[config.mk]
export PLATFORM = asap7
export DESIGN_NAME = ctrl_pipe
export DESIGN_NICKNAME = d
export VERILOG_FILES = /design/src/rtl/ctrl_pkg.sv /design/src/rtl/ctrl_decode.sv /design/src/rtl/ctrl_pipe.sv
export SDC_FILE = /design/constraint.sdc
export NUM_CORES = 1
export LEC_CHECK = 0
export ABC_AREA = 1
export BUFFER_PORTS_ARGS = -buffer_cell BUFx2_ASAP7_75t_R
export CELL_PAD_IN_SITES_DETAIL_PLACEMENT = 1
export CELL_PAD_IN_SITES_GLOBAL_PLACEMENT = 2
export CORE_MARGIN = 1.2
export CORE_UTILIZATION = 39
export CORNER = TC
export CTS_BUF_LIST = BUFx4_ASAP7_75t_R
export DETAILED_ROUTE_END_ITERATION = 7
export PLACE_DENSITY = 0.91
export SLEW_MARGIN = 20
export SYNTH_ARGS = -nofsm -noshare
export SYNTH_HDL_FRONTEND = slang
export SYNTH_SLANG_ARGS = --single-unit
[constraint.sdc]
# times in ps, capacitances in fF
create_clock -name clk -period 520 [get_ports clk]
set_input_delay 104 -clock clk [delete_from_list [all_inputs] [get_ports clk]]
set_output_delay 104 -clock clk [all_outputs]
set_load 3 [all_outputs]
[src/rtl/ctrl_pkg.sv]
// Shared definitions for the WISC pipelined control unit:
// opcodes, control-bundle layout and bubble constants.
package ctrl_pkg;

    localparam int CW = 18;

    // Bundle field bit positions, MSB to LSB
    localparam int B_ALU_HI   = 17;
    localparam int B_ALU_LO   = 13;
    localparam int B_VALID    = 12;
    localparam int B_HALT     = 11;
    localparam int B_ERR      = 10;
    localparam int B_ZERO_EXT = 9;
    localparam int B_FIVE_IMM = 8;
    localparam int B_REG_WR   = 7;
    localparam int B_ALU_SRC  = 6;
    localparam int B_MEM_WR   = 5;
    localparam int B_MEM2REG  = 4;
    localparam int B_MEM_RD   = 3;
    localparam int B_BRANCH   = 2;
    localparam int B_JUMP     = 1;
    localparam int B_REG_DST  = 0;

    typedef logic [CW-1:0] ctrl_t;

    localparam ctrl_t BUBBLE = '0;
    localparam ctrl_t ERR_BUBBLE =
        ctrl_t'((1 << B_VALID) | (1 << B_ERR));

    localparam logic [4:0] OP_HALT  = 5'b00000;
    localparam logic [4:0] OP_NOP   = 5'b00001;
    localparam logic [4:0] OP_SIIC  = 5'b00010;
    localparam logic [4:0] OP_RTI   = 5'b00011;
    localparam logic [4:0] OP_J     = 5'b00100;
    localparam logic [4:0] OP_JR    = 5'b00101;
    localparam logic [4:0] OP_JAL   = 5'b00110;
    localparam logic [4:0] OP_JALR  = 5'b00111;
    localparam logic [4:0] OP_ADDI  = 5'b01000;
    localparam logic [4:0] OP_SUBI  = 5'b01001;
    localparam logic [4:0] OP_XORI  = 5'b01010;
    localparam logic [4:0] OP_ANDNI = 5'b01011;
    localparam logic [4:0] OP_BEQZ  = 5'b01100;
    localparam logic [4:0] OP_ST    = 5'b10000;
    localparam logic [4:0] OP_LD    = 5'b10001;
    localparam logic [4:0] OP_SLBI  = 5'b10010;
    localparam logic [4:0] OP_STU   = 5'b10011;
    localparam logic [4:0] OP_ROLI  = 5'b10100;
    localparam logic [4:0] OP_LBI   = 5'b11000;
    localparam logic [4:0] OP_BTR   = 5'b11001;
    localparam logic [4:0] OP_ADD   = 5'b11011;

endpackage

[src/rtl/ctrl_decode.sv]
// Combinational opcode decoder: opcode plus fetch fault
// to a control bundle (valid always set here).
module ctrl_decode
    import ctrl_pkg::*;
(
    input  logic [4:0]    op,
    input  logic          fault,
    output logic [CW-1:0] ctrl
);

    // Decode opcode classes into control flags
    always_comb begin
        ctrl = BUBBLE;
        ctrl[B_ALU_HI:B_ALU_LO] = op;
        ctrl[B_VALID] = 1'b1;
        unique case (1'b1)
            (op == OP_HALT): begin
                ctrl[B_HALT] = 1'b1;
            end
            (op inside {OP_NOP, OP_SIIC, OP_RTI}): begin
            end
            (op[4:2] == 3'b010): begin
                ctrl[B_FIVE_IMM] = 1'b1;
                ctrl[B_ALU_SRC]  = 1'b1;
                ctrl[B_REG_WR]   = 1'b1;
                ctrl[B_ZERO_EXT] = op[1];
            end
            (op[4:2] == 3'b101): begin
                ctrl[B_FIVE_IMM] = 1'b1;
                ctrl[B_ALU_SRC]  = 1'b1;
                ctrl[B_REG_WR]   = 1'b1;
            end
            (op == OP_ST): begin
                ctrl[B_FIVE_IMM] = 1'b1;
                ctrl[B_ALU_SRC]  = 1'b1;
                ctrl[B_MEM_WR]   = 1'b1;
            end
            (op == OP_LD): begin
                ctrl[B_FIVE_IMM] = 1'b1;
                ctrl[B_ALU_SRC]  = 1'b1;
                ctrl[B_MEM_RD]   = 1'b1;
                ctrl[B_MEM2REG]  = 1'b1;
                ctrl[B_REG_WR]   = 1'b1;
            end
            (op == OP_STU): begin
                ctrl[B_FIVE_IMM] = 1'b1;
                ctrl[B_ALU_SRC]  = 1'b1;
                ctrl[B_MEM_WR]   = 1'b1;
                ctrl[B_REG_WR]   = 1'b1;
            end
            (op == OP_SLBI): begin
                ctrl[B_ALU_SRC]  = 1'b1;
                ctrl[B_REG_WR]   = 1'b1;
                ctrl[B_ZERO_EXT] = 1'b1;
            end
            (op == OP_BTR || op[4:1] == 4'b1101
                || op[4:2] == 3'b111): begin
                ctrl[B_REG_DST] = 1'b1;
                ctrl[B_REG_WR]  = 1'b1;
            end
            (op[4:2] == 3'b011): begin
                ctrl[B_ALU_SRC] = 1'b1;
                ctrl[B_BRANCH]  = 1'b1;
            end
            (op == OP_LBI): begin
                ctrl[B_ALU_SRC] = 1'b1;
                ctrl[B_REG_WR]  = 1'b1;
            end
            (op == OP_J): begin
                ctrl[B_JUMP] = 1'b1;
            end
            (op == OP_JR): begin
                ctrl[B_JUMP]    = 1'b1;
                ctrl[B_ALU_SRC] = 1'b1;
            end
            (op == OP_JAL): begin
                ctrl[B_JUMP]   = 1'b1;
                ctrl[B_REG_WR] = 1'b1;
            end
            (op == OP_JALR): begin
                ctrl[B_JUMP]    = 1'b1;
                ctrl[B_REG_WR]  = 1'b1;
                ctrl[B_ALU_SRC] = 1'b1;
            end
            default: begin
            end
        endcase
        if (fault) begin
            ctrl = ERR_BUBBLE;
        end
    end

endmodule

[src/rtl/ctrl_pipe.sv]
// Pipelined control unit: decode, EX/MEM/WB bundle registers,
// stall/flush/halt sequencing. Optional hazard: CTRL_LOADUSE_EN.
module ctrl_pipe
    import ctrl_pkg::*;
#(
    parameter int REG_AW = 3
) (
    input  logic              clk,
    input  logic              rst_n,
    input  logic              if_valid,
    input  logic [4:0]        if_op,
    input  logic [REG_AW-1:0] if_rs,
    input  logic [REG_AW-1:0] if_rt,
    input  logic [REG_AW-1:0] if_rd,
    input  logic              if_fault,
    input  logic              stall_ext,
    input  logic              flush,
    output logic              id_stall,
    output logic [CW-1:0]     ex_ctrl,
    output logic [CW-1:0]     mem_ctrl,
    output logic [CW-1:0]     wb_ctrl,
    output logic [REG_AW-1:0] ex_rd,
    output logic [REG_AW-1:0] mem_rd,
    output logic [REG_AW-1:0] wb_rd,
    output logic              halt_out,
    output logic              err_out
);

    ctrl_t             dec_ctrl;
    ctrl_t             id_ctrl;
    logic [REG_AW-1:0] id_rd;
    logic              id_live;
    logic              load_use;
    logic              id_bubble;
    logic              halt_pending;
    logic              halt_q;
    logic              err_q;
    logic              wb_halt;
    logic              wb_err;

    ctrl_decode u_dec (
        .op    (if_op),
        .fault (if_fault),
        .ctrl  (dec_ctrl)
    );

    assign id_live = if_valid && !halt_pending;
    assign id_ctrl = id_live ? dec_ctrl : BUBBLE;
    assign id_rd   = (id_live && !if_fault) ? if_rd : '0;

`ifdef CTRL_LOADUSE_EN
    assign load_use = ex_ctrl[B_VALID] && ex_ctrl[B_MEM_RD]
                   && ex_ctrl[B_REG_WR] && if_valid
                   && (ex_rd == if_rs || ex_rd == if_rt);
`else
    logic unused_src;
    assign unused_src = ^{if_rs, if_rt};
    assign load_use   = 1'b0;
`endif

    assign id_stall  = load_use && !flush;
    assign id_bubble = flush || load_use;

    // Stage registers: stall holds all, otherwise advance
    always_ff @(posedge clk or negedge rst_n) begin
        if (!rst_n) begin
            ex_ctrl      <= BUBBLE;
            mem_ctrl     <= BUBBLE;
            wb_ctrl      <= BUBBLE;
            ex_rd        <= '0;
            mem_rd       <= '0;
            wb_rd        <= '0;
            halt_pending <= 1'b0;
        end else if (!stall_ext) begin
            mem_ctrl <= ex_ctrl;
            mem_rd   <= ex_rd;
            wb_ctrl  <= mem_ctrl;
            wb_rd    <= mem_rd;
            if (id_bubble) begin
                ex_ctrl <= BUBBLE;
                ex_rd   <= '0;
            end else begin
                ex_ctrl <= id_ctrl;
                ex_rd   <= id_rd;
                if (id_ctrl[B_VALID] && id_ctrl[B_HALT]) begin
                    halt_pending <= 1'b1;
                end
            end
        end
    end

    assign wb_halt = wb_ctrl[B_VALID] && wb_ctrl[B_HALT];
    assign wb_err  = wb_ctrl[B_VALID] && wb_ctrl[B_ERR];

    // Sticky halt/error flags, set by the retiring bundle
    always_ff @(posedge clk or negedge rst_n) begin
        if (!rst_n) begin
            halt_q <= 1'b0;
            err_q  <= 1'b0;
        end else begin
            halt_q <= halt_q || wb_halt;
            err_q  <= err_q || wb_err;
        end
    end

    assign halt_out = halt_q || wb_halt;
    assign err_out  = err_q || wb_err;

endmodule

# After elaboration in Yosys (flattened, before gate mapping)
# Index checks and enable logic that the tools add are counted.
dict set report totals {
  register_bits 66
  elab_cells 137
  inputBits 20
}
dict set report classes {
  n_reduce_logical 14
  n_mux 94
  n_bitwise 2
  eq_ne 18
}
# op count
set op_table {}
lappend op_table {{2-to-1 mux 1 bit} 83}
lappend op_table {{2-to-1 mux 18 bit} 3}
lappend op_table {{== test 5 bit, second input constant} 6}
lappend op_table {{== test 5 x 3 -> 1 bit, second input constant} 4}
lappend op_table {{2-to-1 mux 2 bit} 6}
lappend op_table {{== test 5 x 2 -> 1 bit, second input constant} 2}
lappend op_table {{== test 3 x 2 -> 1 bit, second input constant} 2}
lappend op_table {{== test 3 bit, second input constant} 2}
lappend op_table {{2-to-1 mux 3 bit} 2}
lappend op_table {{== test 5 x 1 -> 1 bit, second input constant} 1}
lappend op_table {{logical AND 1 bit} 5}
lappend op_table {{logical NOT 5 bit} 1}
lappend op_table {{== test 4 bit, second input constant} 1}
lappend op_table {{logical OR 1 bit} 4}
lappend op_table {{AND reduction 3 bit} 1}
lappend op_table {{nonzero test 3 bit} 1}
lappend op_table {{logical NOT 1 bit} 2}
lappend op_table {{NOT 1 bit} 2}

# Logic depth before layout (Yosys ltp)
# Gate-level depths: netlist of the first run.
dict set report depth {
  word_depth 20
  ltp_mapped 6
  depth_no_buf 6
}

# Cells and area by module
# From an unflattened synthesis of the first run, not the netlist that was laid out.
dict set report hier_totals {
  cells_unflattened 354
  area_unflattened_um2 49.762
}
# module seq_area_each_um2 n_inst area_each_um2 cells_each
set by_module_without_submodules {}
lappend by_module_without_submodules {ctrl_pipe 25.019 1 44.265 301}
lappend by_module_without_submodules {ctrl_decode 0.000 1 5.497 53}

# Worst setup path before layout of the first run
# No wires, ideal clock.
dict set report synth_timing {
  path_type {input -> register}
  start {input stall_ext}
  end {register ex_ctrl[4]}
  setup_slack_ps 287.8
  stages 4
  arrival_time_ps 206.6
  n_path_buf 2
  t_required_ps 494.4
  setup_time_ps 25.6
  path_cell_list {BUFx3 > BUFx3 > OR4x1 > OAI21x1}
}
# element line
set synth_lines {}
lappend synth_lines {{from (decl)} ctrl_pipe.sv:16} ;# input logic stall_ext,
lappend synth_lines {{to (signal assigned)} ctrl_pipe.sv:83} ;# ex_ctrl <= id_ctrl;
lappend synth_lines {{to (decl)} ctrl_pipe.sv:19} ;# output logic [CW-1:0] ex_ctrl,

# Worst setup path after layout of the first run
dict set report layout_timing {
  start {register ex_ctrl[4]}
  end {output ex_ctrl[4]}
}
# No word-level cell between the ends.

==> metrics.csv, run 1 <==
metric,value,unit
arrival_worst_endpoint,180,ps
cts-hold-fix-buffers,0,
route.antenna.remaining_nets,0,
chipHeight,13.0,microns
syn_area,43.9,sq um
setup.worst_path.end_class,output port,
synthTopCellsByArea,"DFFASRHQNx1_ASAP7_75t_R 54%, NOR2x1_ASAP7_75t_R 9.6%, AO21x1_ASAP7_75t_R 8.2%",
clk_pin_slew_worst_paths,19,ps
synthesis.instances,306,
cellLeakagePower,0.0385,uW
post_cts_resize_count,0,
vdd_drop_max,1.72,mV
yosys_warnings,1,
period_share,54.7,%
grt_overflow,0,
via_count,2904,
hold_slack,52.0,ps
dp_hpwl,662,microns
detailedRoute.firstIterationViolations,99,
port_buffers,78,
path_class,reg2out,
largest_net_degree_at_the_start_of_global_routing,52,
async_flop_share,100,%
clock_sink_count,63,
fillerInstances,789,
core_area,108,sq um
postPlaceCellArea,53.1,sq um
synth.distinct_cells,27,
detailedRoute.firstPassIterationCount,2,
maxCapViolCount,0,
grt_pass1_wl,1400,microns
slew_headroom,45.1,%
report.final.setup_viol,0,
die_area,169,sq um
tritoncts_clock_tree,built,
postSynthRegisterBits,63,
share_of_synthesized_area_occupied_by_flip_flops_and_latches,54.5,%
worst-endpoint-required,416,ps
worst_r2r_endpoint,ex_ctrl[5],
timing.setup.tns,0,ps
postCtsSetupRepairBufs,0,
yosys.cell_count.top_type,INVx1_ASAP7_75t_R,
antenna_cells,0,
unrepaired_setup_endpoints_after_global_routing,no,
die_span_x,13.0,microns
r2r_start,halt_pending,
fin_skew,3.43,ps
synthDominantAreaCellType,DFFASRHQNx1_ASAP7_75t_R,
route.detailed.drc,0,
io-pin-count,86,
highest_net_fanout_along_the_worst_path,3,
worstSetupEndpoint,ex_ctrl[4],
place.gp.congestion,0.518,
viasPerCell,5.58,
clock_tree.buffer_depth,2,
fmax,3520,MHz
synth_flop_cell,DFFASRHQNx1_ASAP7_75t_R,
worst-slew-pin-transition,176,ps
post-synth-top-area-fraction,54.5,%
reg2regPathDepth,4,
post_route_cells_drive_above_1_share,24.3,%
cellPowerDensity,3530,nW/um^2
wire_length_after_detailed_routing,872,microns
hold_violations,0,
layout.core_utilization,50.4,%
status,"finished, final reports clean",
groute.usage.overall,6.51,%
worst-r2r-setup-slack,317,ps
layout.nets,461,
worstSetupStartpointType,flip-flop,
tritoncts.num_buffers,9,
worstHoldPathType,reg2reg,
period_minus_slack,284,ps
htree_levels,3,
worst_skew_pair.late_latency,60,ps
vias_in_the_first_global_route,2815,
clockRootBuffer,BUFx4_ASAP7_75t_R,
netlist_top_cells_count,"65 x INVx1_ASAP7_75t_R, 63 x DFFASRHQNx1_ASAP7_75t_R, 48 x NOR2x1_ASAP7_75t_R, 41 x AO21x1_ASAP7_75t_R, 17 x NAND2x1_ASAP7_75t_R",
startpoint,ex_ctrl[4],
syn_to_final_growth,24.3,%
placement_rows,38,
post_syn_area_per_cell,0.143,sq um
initial_core_utilization,40.6,%
routed_len_inst,1.68,microns
drv_slew,0,
final_design_area_no_fill,54.5,sq um
critical path, stage by stage (launching register included):
cell and delay (ps):
DFFASRHQNx1_ASAP7_75t_R 68, INVx1_ASAP7_75t_R 24, BUFx2_ASAP7_75t_R 29
flip-flops by register name, indices dropped and copies added, names as in the netlist:
| register | flops |
|---|---|
| ex_rd | 3 |
| ex_ctrl | 17 |
| mem_rd | 3 |
| wb_ctrl | 17 |
| halt_q | 1 |
| mem_ctrl | 17 |
| wb_rd | 3 |
| err_q | 1 |
| halt_pending | 1 |
routing by layer:
metal | routed length (microns) | track usage [%] | vias up
M5 | 46 | 3.07 | 0
M1 | - | - | 1126
M7 | 0 | 0 | -
M4 | 56 | 2.12 | 55
M3 | 438 | 13.2 | 119
M6 | 0 | 0 | 0
M2 | 331 | 13.5 | 1604
worst min path at each step:
| stage | startpoint | to | slack, ps | cells past startpoint |
|---|---|---|---|---|
| 2_1_floorplan | halt_pending | halt_pending | 56 | 1 |
| 3_3_place_gp | halt_q | halt_q | 53 | 1 |
| 3_5_place_dp | err_q | err_q | 54 | 1 |
| 4_1_cts | err_q | err_q | 53 | 1 |
| 5_1_grt | err_q | err_q | 54 | 1 |
| 6_report | err_q | err_q | 52 | 1 |
cell usage in the layout, fill, tap and decap left out, types with 2 or more instances in the layout:
cell type / netlist / final
INVx2_ASAP7_75t_R: 3 / 4
TIEHIx1_ASAP7_75t_R: 1 / 63
OAI21x1_ASAP7_75t_R: 15 / 15
AO21x1_ASAP7_75t_R: 41 / 41
BUFx4_ASAP7_75t_R: 0 / 12
BUFx2_ASAP7_75t_R: 10 / 77
NOR2x2_ASAP7_75t_R: 2 / 2
AND2x2_ASAP7_75t_R: 4 / 4
NOR2x1_ASAP7_75t_R: 48 / 48
BUFx3_ASAP7_75t_R: 6 / 3
INVx1_ASAP7_75t_R: 65 / 65
NAND3x1_ASAP7_75t_R: 3 / 3
INVx3_ASAP7_75t_R: 1 / 2
NAND2x1_ASAP7_75t_R: 17 / 17
AO22x1_ASAP7_75t_R: 9 / 9
DFFASRHQNx1_ASAP7_75t_R: 63 / 63
AND3x1_ASAP7_75t_R: 3 / 3
AOI21x1_ASAP7_75t_R: 2 / 2
NOR3x1_ASAP7_75t_R: 3 / 3
area by class of cell:
cell class,count,area [sq um],share of cell area (%)
timing repair buffer,81,6.02,11.0
tap,76,2.22,4.07
tie,64,2.80,5.14
clock inverter,2,0.131,0.241
multi-input combinational,153,15.1,27.8
inverter,69,3.09,5.67
sequential,63,23.9,43.8
clock buffer,12,1.22,2.25
cell families (layout without fill, tap and decap cells):
family                 count (synthesis)  after routing  share of synthesized area (%)
other                                  2             64                          0.199
AOI/OAI and AO/OA                     68             68                           15.6
buffers and inverters                 88            164                           10.8
DFF                                   63             63                           54.5
and+or+nand+nor                       85             85                           18.9
report_power, final:
part | leakage (uW) | internal (uW) | switching, uW
registers | 0.00896 | 79.3 | 0.335
logic | 0.0280 | 4.98 | 18.0
clock network | 0.00156 | 42.4 | 47.3
total | 0.0385 | 127 | 65.7
metrics by stage:
step                      std cells  setup WS, ps  power [uW]
after floorplan                 368           288        99.4
after global placement          506           216         105
after detailed placement        506           212         105
after CTS                       520           231         194
after global routing            520           227         201
final                           520           236         192
Power figures use the tool's default switching activity.
==> inputs of run 2 (changes only) <==
--- a/config.mk
+++ b/config.mk
@@ -10,11 +10,11 @@
 export CELL_PAD_IN_SITES_DETAIL_PLACEMENT = 1
 export CELL_PAD_IN_SITES_GLOBAL_PLACEMENT = 2
 export CORE_MARGIN = 1.2
-export CORE_UTILIZATION = 39
+export CORE_UTILIZATION = 32
 export CORNER = TC
 export CTS_BUF_LIST = BUFx4_ASAP7_75t_R
 export DETAILED_ROUTE_END_ITERATION = 7
-export PLACE_DENSITY = 0.91
+export PLACE_DENSITY = 0.8
 export SLEW_MARGIN = 20
 export SYNTH_ARGS = -nofsm -noshare
 export SYNTH_HDL_FRONTEND = slang
==> constraint.sdc (replaced) <==
# times in ps, capacitances in fF
create_clock -name clk -period 230 [get_ports clk]
set_input_delay 46 -clock clk [delete_from_list [all_inputs] [get_ports clk]]
set_output_delay 46 -clock clk [all_outputs]
set_load 3 [all_outputs]
==> run 2 against run 1 <==
  * The run now ends with negative hold slack unresolved
  * Non-clock buffer count increased by 11
  * Global-route usage is 0.61 points lower
  * Wire length grew 5.4%
  * Clock power rose by 140%
  * Die area up 18%
  * Combinational power rose by 140%
  * Final cell count grew 4.0%
  * Clock-buffer cell count stayed put
  * Hold slack lost 55 ps
  * Clock skew hardly changed
  * Register-to-register slack got worse by 290 ps
  * Critical path type unchanged
  * Largest cell class unchanged
==> metrics.csv, run 2 (synthesis gave the netlist of run 1 again) <==
metric,value,unit
place.gp.congestion,0.529,
dp_hpwl,691,microns
route.antenna.remaining_nets,0,
post_route_cells_drive_above_1_share,26.9,%
wire_length_after_detailed_routing,919,microns
status,"finished, violations left",
r2r_start,halt_pending,
worstSetupStartpointType,flip-flop,
layout.nets,472,
cellPowerDensity,8030,nW/um^2
clock_tree.buffer_depth,2,
detailedRoute.firstIterationViolations,75,
pre_cts_ws,20.7,ps
drv_slew,0,
worst_r2r_endpoint,ex_ctrl[5],
hold_violations,2,
postPlaceCellArea,53.7,sq um
worst-endpoint-required,184,ps
cell_internal_pwr,291,uW
core_area,132,sq um
layout_setup_ws,5.41,ps
netSwitchingFraction,35.2,%
detailedRoute.firstPassIterationCount,4,
layout.core_utilization,42.4,%
slew_headroom,56.3,%
pwr-share-clk,47.9,%
layout.cells.most_common,BUFx2_ASAP7_75t_R,
port_buffers,78,
syn_to_final_growth,27.8,%
chipHeight,14.1,microns
timing.setup.tns,0,ps
fillerInstances,863,
reg2regPathDepth,4,
period_share,97.6,%
most-common-layout-cells,"74 x BUFx2_ASAP7_75t_R, 63 x INVx1_ASAP7_75t_R, 63 x DFFASRHQNx1_ASAP7_75t_R, 63 x TIEHIx1_ASAP7_75t_R, 48 x NOR2x1_ASAP7_75t_R",
path_class,reg2out,
period_minus_slack,225,ps
antenna_cells,0,
viasPerCell,5.40,
via_count,2923,
clockRootBuffer,BUFx4_ASAP7_75t_R,
clk_pin_slew_worst_paths,21,ps
failed_checks,negative hold slack,
grt_overflow,0,
die_area,199,sq um
largest_net_degree_at_the_start_of_global_routing,64,
worst-r2r-setup-slack,26,ps
worstHoldPathType,in2async,
vdd_drop_max,2.35,mV
pwr-share-seq,40.0,%
placement_rows,42,
worst_skew_pair.late_latency,61,ps
worst-slew-pin-transition,140,ps
io-pin-count,86,
cellLeakagePower,0.0412,uW
final_design_area_no_fill,56.0,sq um
highest_net_fanout_along_the_worst_path,3,
fmax,4450,MHz
route.detailed.drc,0,
htree_levels,3,
report.final.setup_viol,0,
unrepaired_setup_endpoints_after_global_routing,yes,
grt_pass1_wl,1460,microns
hold_slack,-2.93,ps
tritoncts.num_buffers,9,
routed_len_inst,1.70,microns
initial_core_utilization,33.2,%
tritoncts_clock_tree,built,
setup.worst_path.end_class,output port,
maxCapViolCount,0,
groute.usage.overall,5.89,%
reg.largest.list,"ex_ctrl: 17 flops, mem_ctrl: 17 flops, wb_ctrl: 17 flops",
die_span_x,14.1,microns
clock_sink_count,63,
vias_in_the_first_global_route,2919,
netSwitchingPower,159,uW
fin_skew,3.39,ps
comb_pwr_share,12.1,%
arrival_worst_endpoint,179,ps
-- run 2: cell types whose count changed in the layout (fill, tap and decap cells not counted), sizes merged --
cell,change
INV,+2
BUF,+11
-- run 2: what timing repair did --
item | in CTS | in global routing
setup buffers | 1 | 8
gates resized for setup | 4 | 1
setup endpoints to repair | 5 | 13
pin swaps | 0 | 0
hold buffers | 0 | 0
-- run 2: layout make-up --
type / instances / area [sq um] / share of cell area, %
Clock buffer: 12 / 1.22 / 2.19
Timing Repair Buffer: 92 / 7.14 / 12.8
Clock inverter: 4 / 0.277 / 0.494
Tap cell: 84 / 2.45 / 4.37
Sequential cell: 63 / 23.9 / 42.6
Multi-Input combinational cell: 153 / 15.1 / 27.0
Tie cell: 64 / 2.80 / 5.00
Inverter: 69 / 3.12 / 5.57
-- run 2: power by group through the flow --
stage	Combinational (uW)	Sequential (uW)	Clock, uW
after floorplan	39.2	186	0
after global routing	58.1	180	233
after global placement	53.4	186	0
after detailed placement	53.9	186	0
final	54.2	180	216
after CTS	54.5	180	222
-- run 2: stage by stage --
step	cells	power [uW]
after floorplan	368	225
final	541	450
after detailed placement	516	240
after global routing	541	471
after global placement	516	239
after CTS	533	456
-- run 2: worst max path at each step --
stage / start / endpoint / slack [ps] / cells past startpoint
floorplan: halt_pending / ex_ctrl[11] / 47 / 5
global placement: if_op[3] / ex_ctrl[9] / 23 / 6
detailed placement: if_op[3] / ex_ctrl[7] / 21 / 6
CTS: wb_ctrl[12] / halt_out / 1 / 2
global route: wb_ctrl[12] / wb_ctrl[12] / -6 / 2
finish: wb_ctrl[12] / halt_out / 5 / 2
-- run 2: worst max-delay path, cell delays in order (launching register included) --
cell and delay (ps):
DFFASRHQNx1_ASAP7_75t_R 72, OAI21x1_ASAP7_75t_R 21, BUFx3_ASAP7_75t_R 24
-- run 2: routing by layer --
layer / wire (microns) / part of all wire, % / GRT usage (%) / vias to the layer above
M1: - / - / - / 1150
M2: 349 / 38 / 12.1 / 1599
M3: 453 / 49 / 11.8 / 116
M4: 64 / 7.0 / 2.00 / 58
M5: 51 / 5.5 / 2.95 / 0
M6: 0 / 0 / 0 / 0
M7: 0 / 0 / 0 / -
==> inputs of run 3 (changes only) <==
--- a/config.mk
+++ b/config.mk
@@ -14,7 +14,7 @@
 export CORNER = TC
 export CTS_BUF_LIST = BUFx4_ASAP7_75t_R
 export DETAILED_ROUTE_END_ITERATION = 7
-export PLACE_DENSITY = 0.8
+export PLACE_DENSITY_LB_ADDON = 0.1
 export SLEW_MARGIN = 20
 export SYNTH_ARGS = -nofsm -noshare
 export SYNTH_HDL_FRONTEND = slang
==> run 3 against run 2 <==
  * The flow now finishes without violations
  * Sequential power about the same
  * Clock-buffer cell count down 1
  * First-iteration DRC count shrank 67%
  * Cell area rose by 1.9%
  * Critical path depth is the same
  * Final cell count increased by 2.0%
  * Non-clock buffer count is 11 higher
  * Clock skew rose by 0.21 ps
  * Setup slack worse by 1.2 ps
  * Global-route usage increased by 0.16 points
  * Clock power fell by 4%
  * Fmax down 0.52%
  * Critical endpoint is now err_out
  * Largest cell class unchanged
==> metrics.csv, run 3 (synthesis gave the netlist of run 1 again) <==
metric,value,unit
status,"finished, final reports clean",
antenna_cells,0,
period_share,98.2,%
initial_core_utilization,33.2,%
grt-busiest-layer,M2,
layout.core_utilization,43.2,%
fillerInstances,894,
worst_skew_pair.late_latency,62,ps
chipHeight,14.1,microns
worst-endpoint-required,184,ps
unrepaired_setup_endpoints_after_global_routing,yes,
viasPerCell,5.47,
highest_net_fanout_along_the_worst_path,3,
grt_util_m3,10.7,%
r2r_start,halt_pending,
slew_headroom,66.2,%
vdd_drop_max,2.72,mV
most-common-layout-cells,"73 x BUFx2_ASAP7_75t_R, 63 x DFFASRHQNx1_ASAP7_75t_R, 63 x TIEHIx1_ASAP7_75t_R",
layout.nets,483,
reg.largest.list,"ex_ctrl: 17 flops, mem_ctrl: 17 flops, wb_ctrl: 17 flops",
grt_util_m4,2.48,%
worstHoldStart,if_fault,
worstHoldPathType,in2reg,
timing.critical_path.cells,OAI21x1 > BUFx3,
cell_internal_pwr,284,uW
port_buffers,78,
detailedRoute.firstPassIterationCount,3,
m2_wire_length,384,microns
placement_rows,42,
place.gp.congestion,0.504,
grt_pass1_wl,1480,microns
grt_overflow,0,
worst_hold_path.num_cells,2,
hold_violations,0,
pwr-share-seq,40.7,%
route.detailed.drc,0,
netSwitchingFraction,35.8,%
period_minus_slack,226,ps
crit_buf_inv,1,
io-pin-count,86,
htree_levels,3,
dr_wl_m3,416,microns
via_count,3017,
layout.cells.most_common,BUFx2_ASAP7_75t_R,
grt.m2_usage,13.5,%
syn_to_final_growth,30.2,%
report.final.setup_viol,0,
core_area,132,sq um
maxCapViolCount,0,
routed_len_inst,1.66,microns
path_class,reg2out,
arrival_worst_endpoint,180,ps
groute.usage.overall,6.05,%
vias_in_the_first_global_route,2867,
clockRootBuffer,BUFx4_ASAP7_75t_R,
worst-slew-pin-transition,108,ps
hold_slack,7.55,ps
clk_pin_slew_worst_paths,20,ps
pwr-share-clk,47.0,%
reg2regPathDepth,4,
worst-r2r-setup-slack,23,ps
fin_skew,3.60,ps
worst_r2r_endpoint,ex_ctrl[0],
clock_sink_count,63,
netSwitchingPower,158,uW
setup.worst_path.end_class,output port,
post_route_cells_drive_above_1_share,29.1,%
wire_length_after_detailed_routing,918,microns
dp_hpwl,687,microns
fmax,4430,MHz
worstSetupStartpointType,flip-flop,
m4_wirelength,62,microns
die_area,199,sq um
clock_tree.buffer_depth,2,
tritoncts.num_buffers,9,
crit_family,flip-flops,
route.antenna.remaining_nets,0,
worst_hold_endpoint,ex_ctrl[10],
largest_net_degree_at_the_start_of_global_routing,47,
cellLeakagePower,0.0438,uW
die_span_x,14.1,microns
timing.setup.tns,0,ps
comb_pwr_share,12.3,%
cellPowerDensity,7750,nW/um^2
tritoncts_clock_tree,built,
critical-path-slowest-cell,DFFASRHQNx1_ASAP7_75t_R,
detailedRoute.firstIterationViolations,25,
critical-path-max-stage-delay,72,ps
drv_slew,0,
run 3: metrics by stage:
step                area [sq um]  std cells  total power, uW  worst slack, ps
detailed placement          53.7        516              240             21.9
floorplan                   46.6        368              225             46.6
global placement            53.7        516              240             22.4
global route                57.1        552              466            -5.60
finish                      57.1        552              443             4.23
CTS                         55.4        534              452            -1.05
run 3: final cells by class:
cell class	instances	area, sq um	share of cell area (%)
clock buffer	11	1.12	1.97
tap	84	2.45	4.29
multi-input combinational	153	15.1	26.5
tie	64	2.80	4.90
inverter	69	3.15	5.52
sequential	63	23.9	41.8
clock inverter	5	0.321	0.562
timing repair buffer	103	8.24	14.4
run 3: how the worst max path moves through the flow:
stage | from | cells past startpoint | end | slack, ps
floorplan | halt_pending | 5 | ex_ctrl[11] | 47
global placement | if_op[3] | 6 | ex_ctrl[9] | 22
detailed placement | if_op[3] | 6 | ex_ctrl[6] | 22
CTS | wb_ctrl[12] | 2 | err_out | -1
global route | wb_ctrl[12] | 2 | wb_ctrl[12] | -6
finish | wb_ctrl[12] | 2 | err_out | 4
run 3: timing repair:
item,4_1_cts,5_1_grt
setup endpoints to repair,6,23
hold endpoints to repair,18,0
setup buffers,1,18
gates resized for setup,4,6
hold buffers,1,0
run 3: power groups by stage:
stage,Combinational [uW],Clock [uW],Sequential (uW)
2_1_floorplan,39.2,0,186
3_3_place_gp,54.2,0,186
3_5_place_dp,54.4,0,186
4_1_cts,55.4,216,180
5_1_grt,59.0,227,180
6_report,54.7,208,180
run 3: layer usage:
layer | part of all wire (%) | vias to the layer above
M6 | 0 | 0
M3 | 45 | 114
M1 | - | 1172
M4 | 6.8 | 61
M2 | 42 | 1670
M7 | 0 | -
M5 | 6.0 | 0
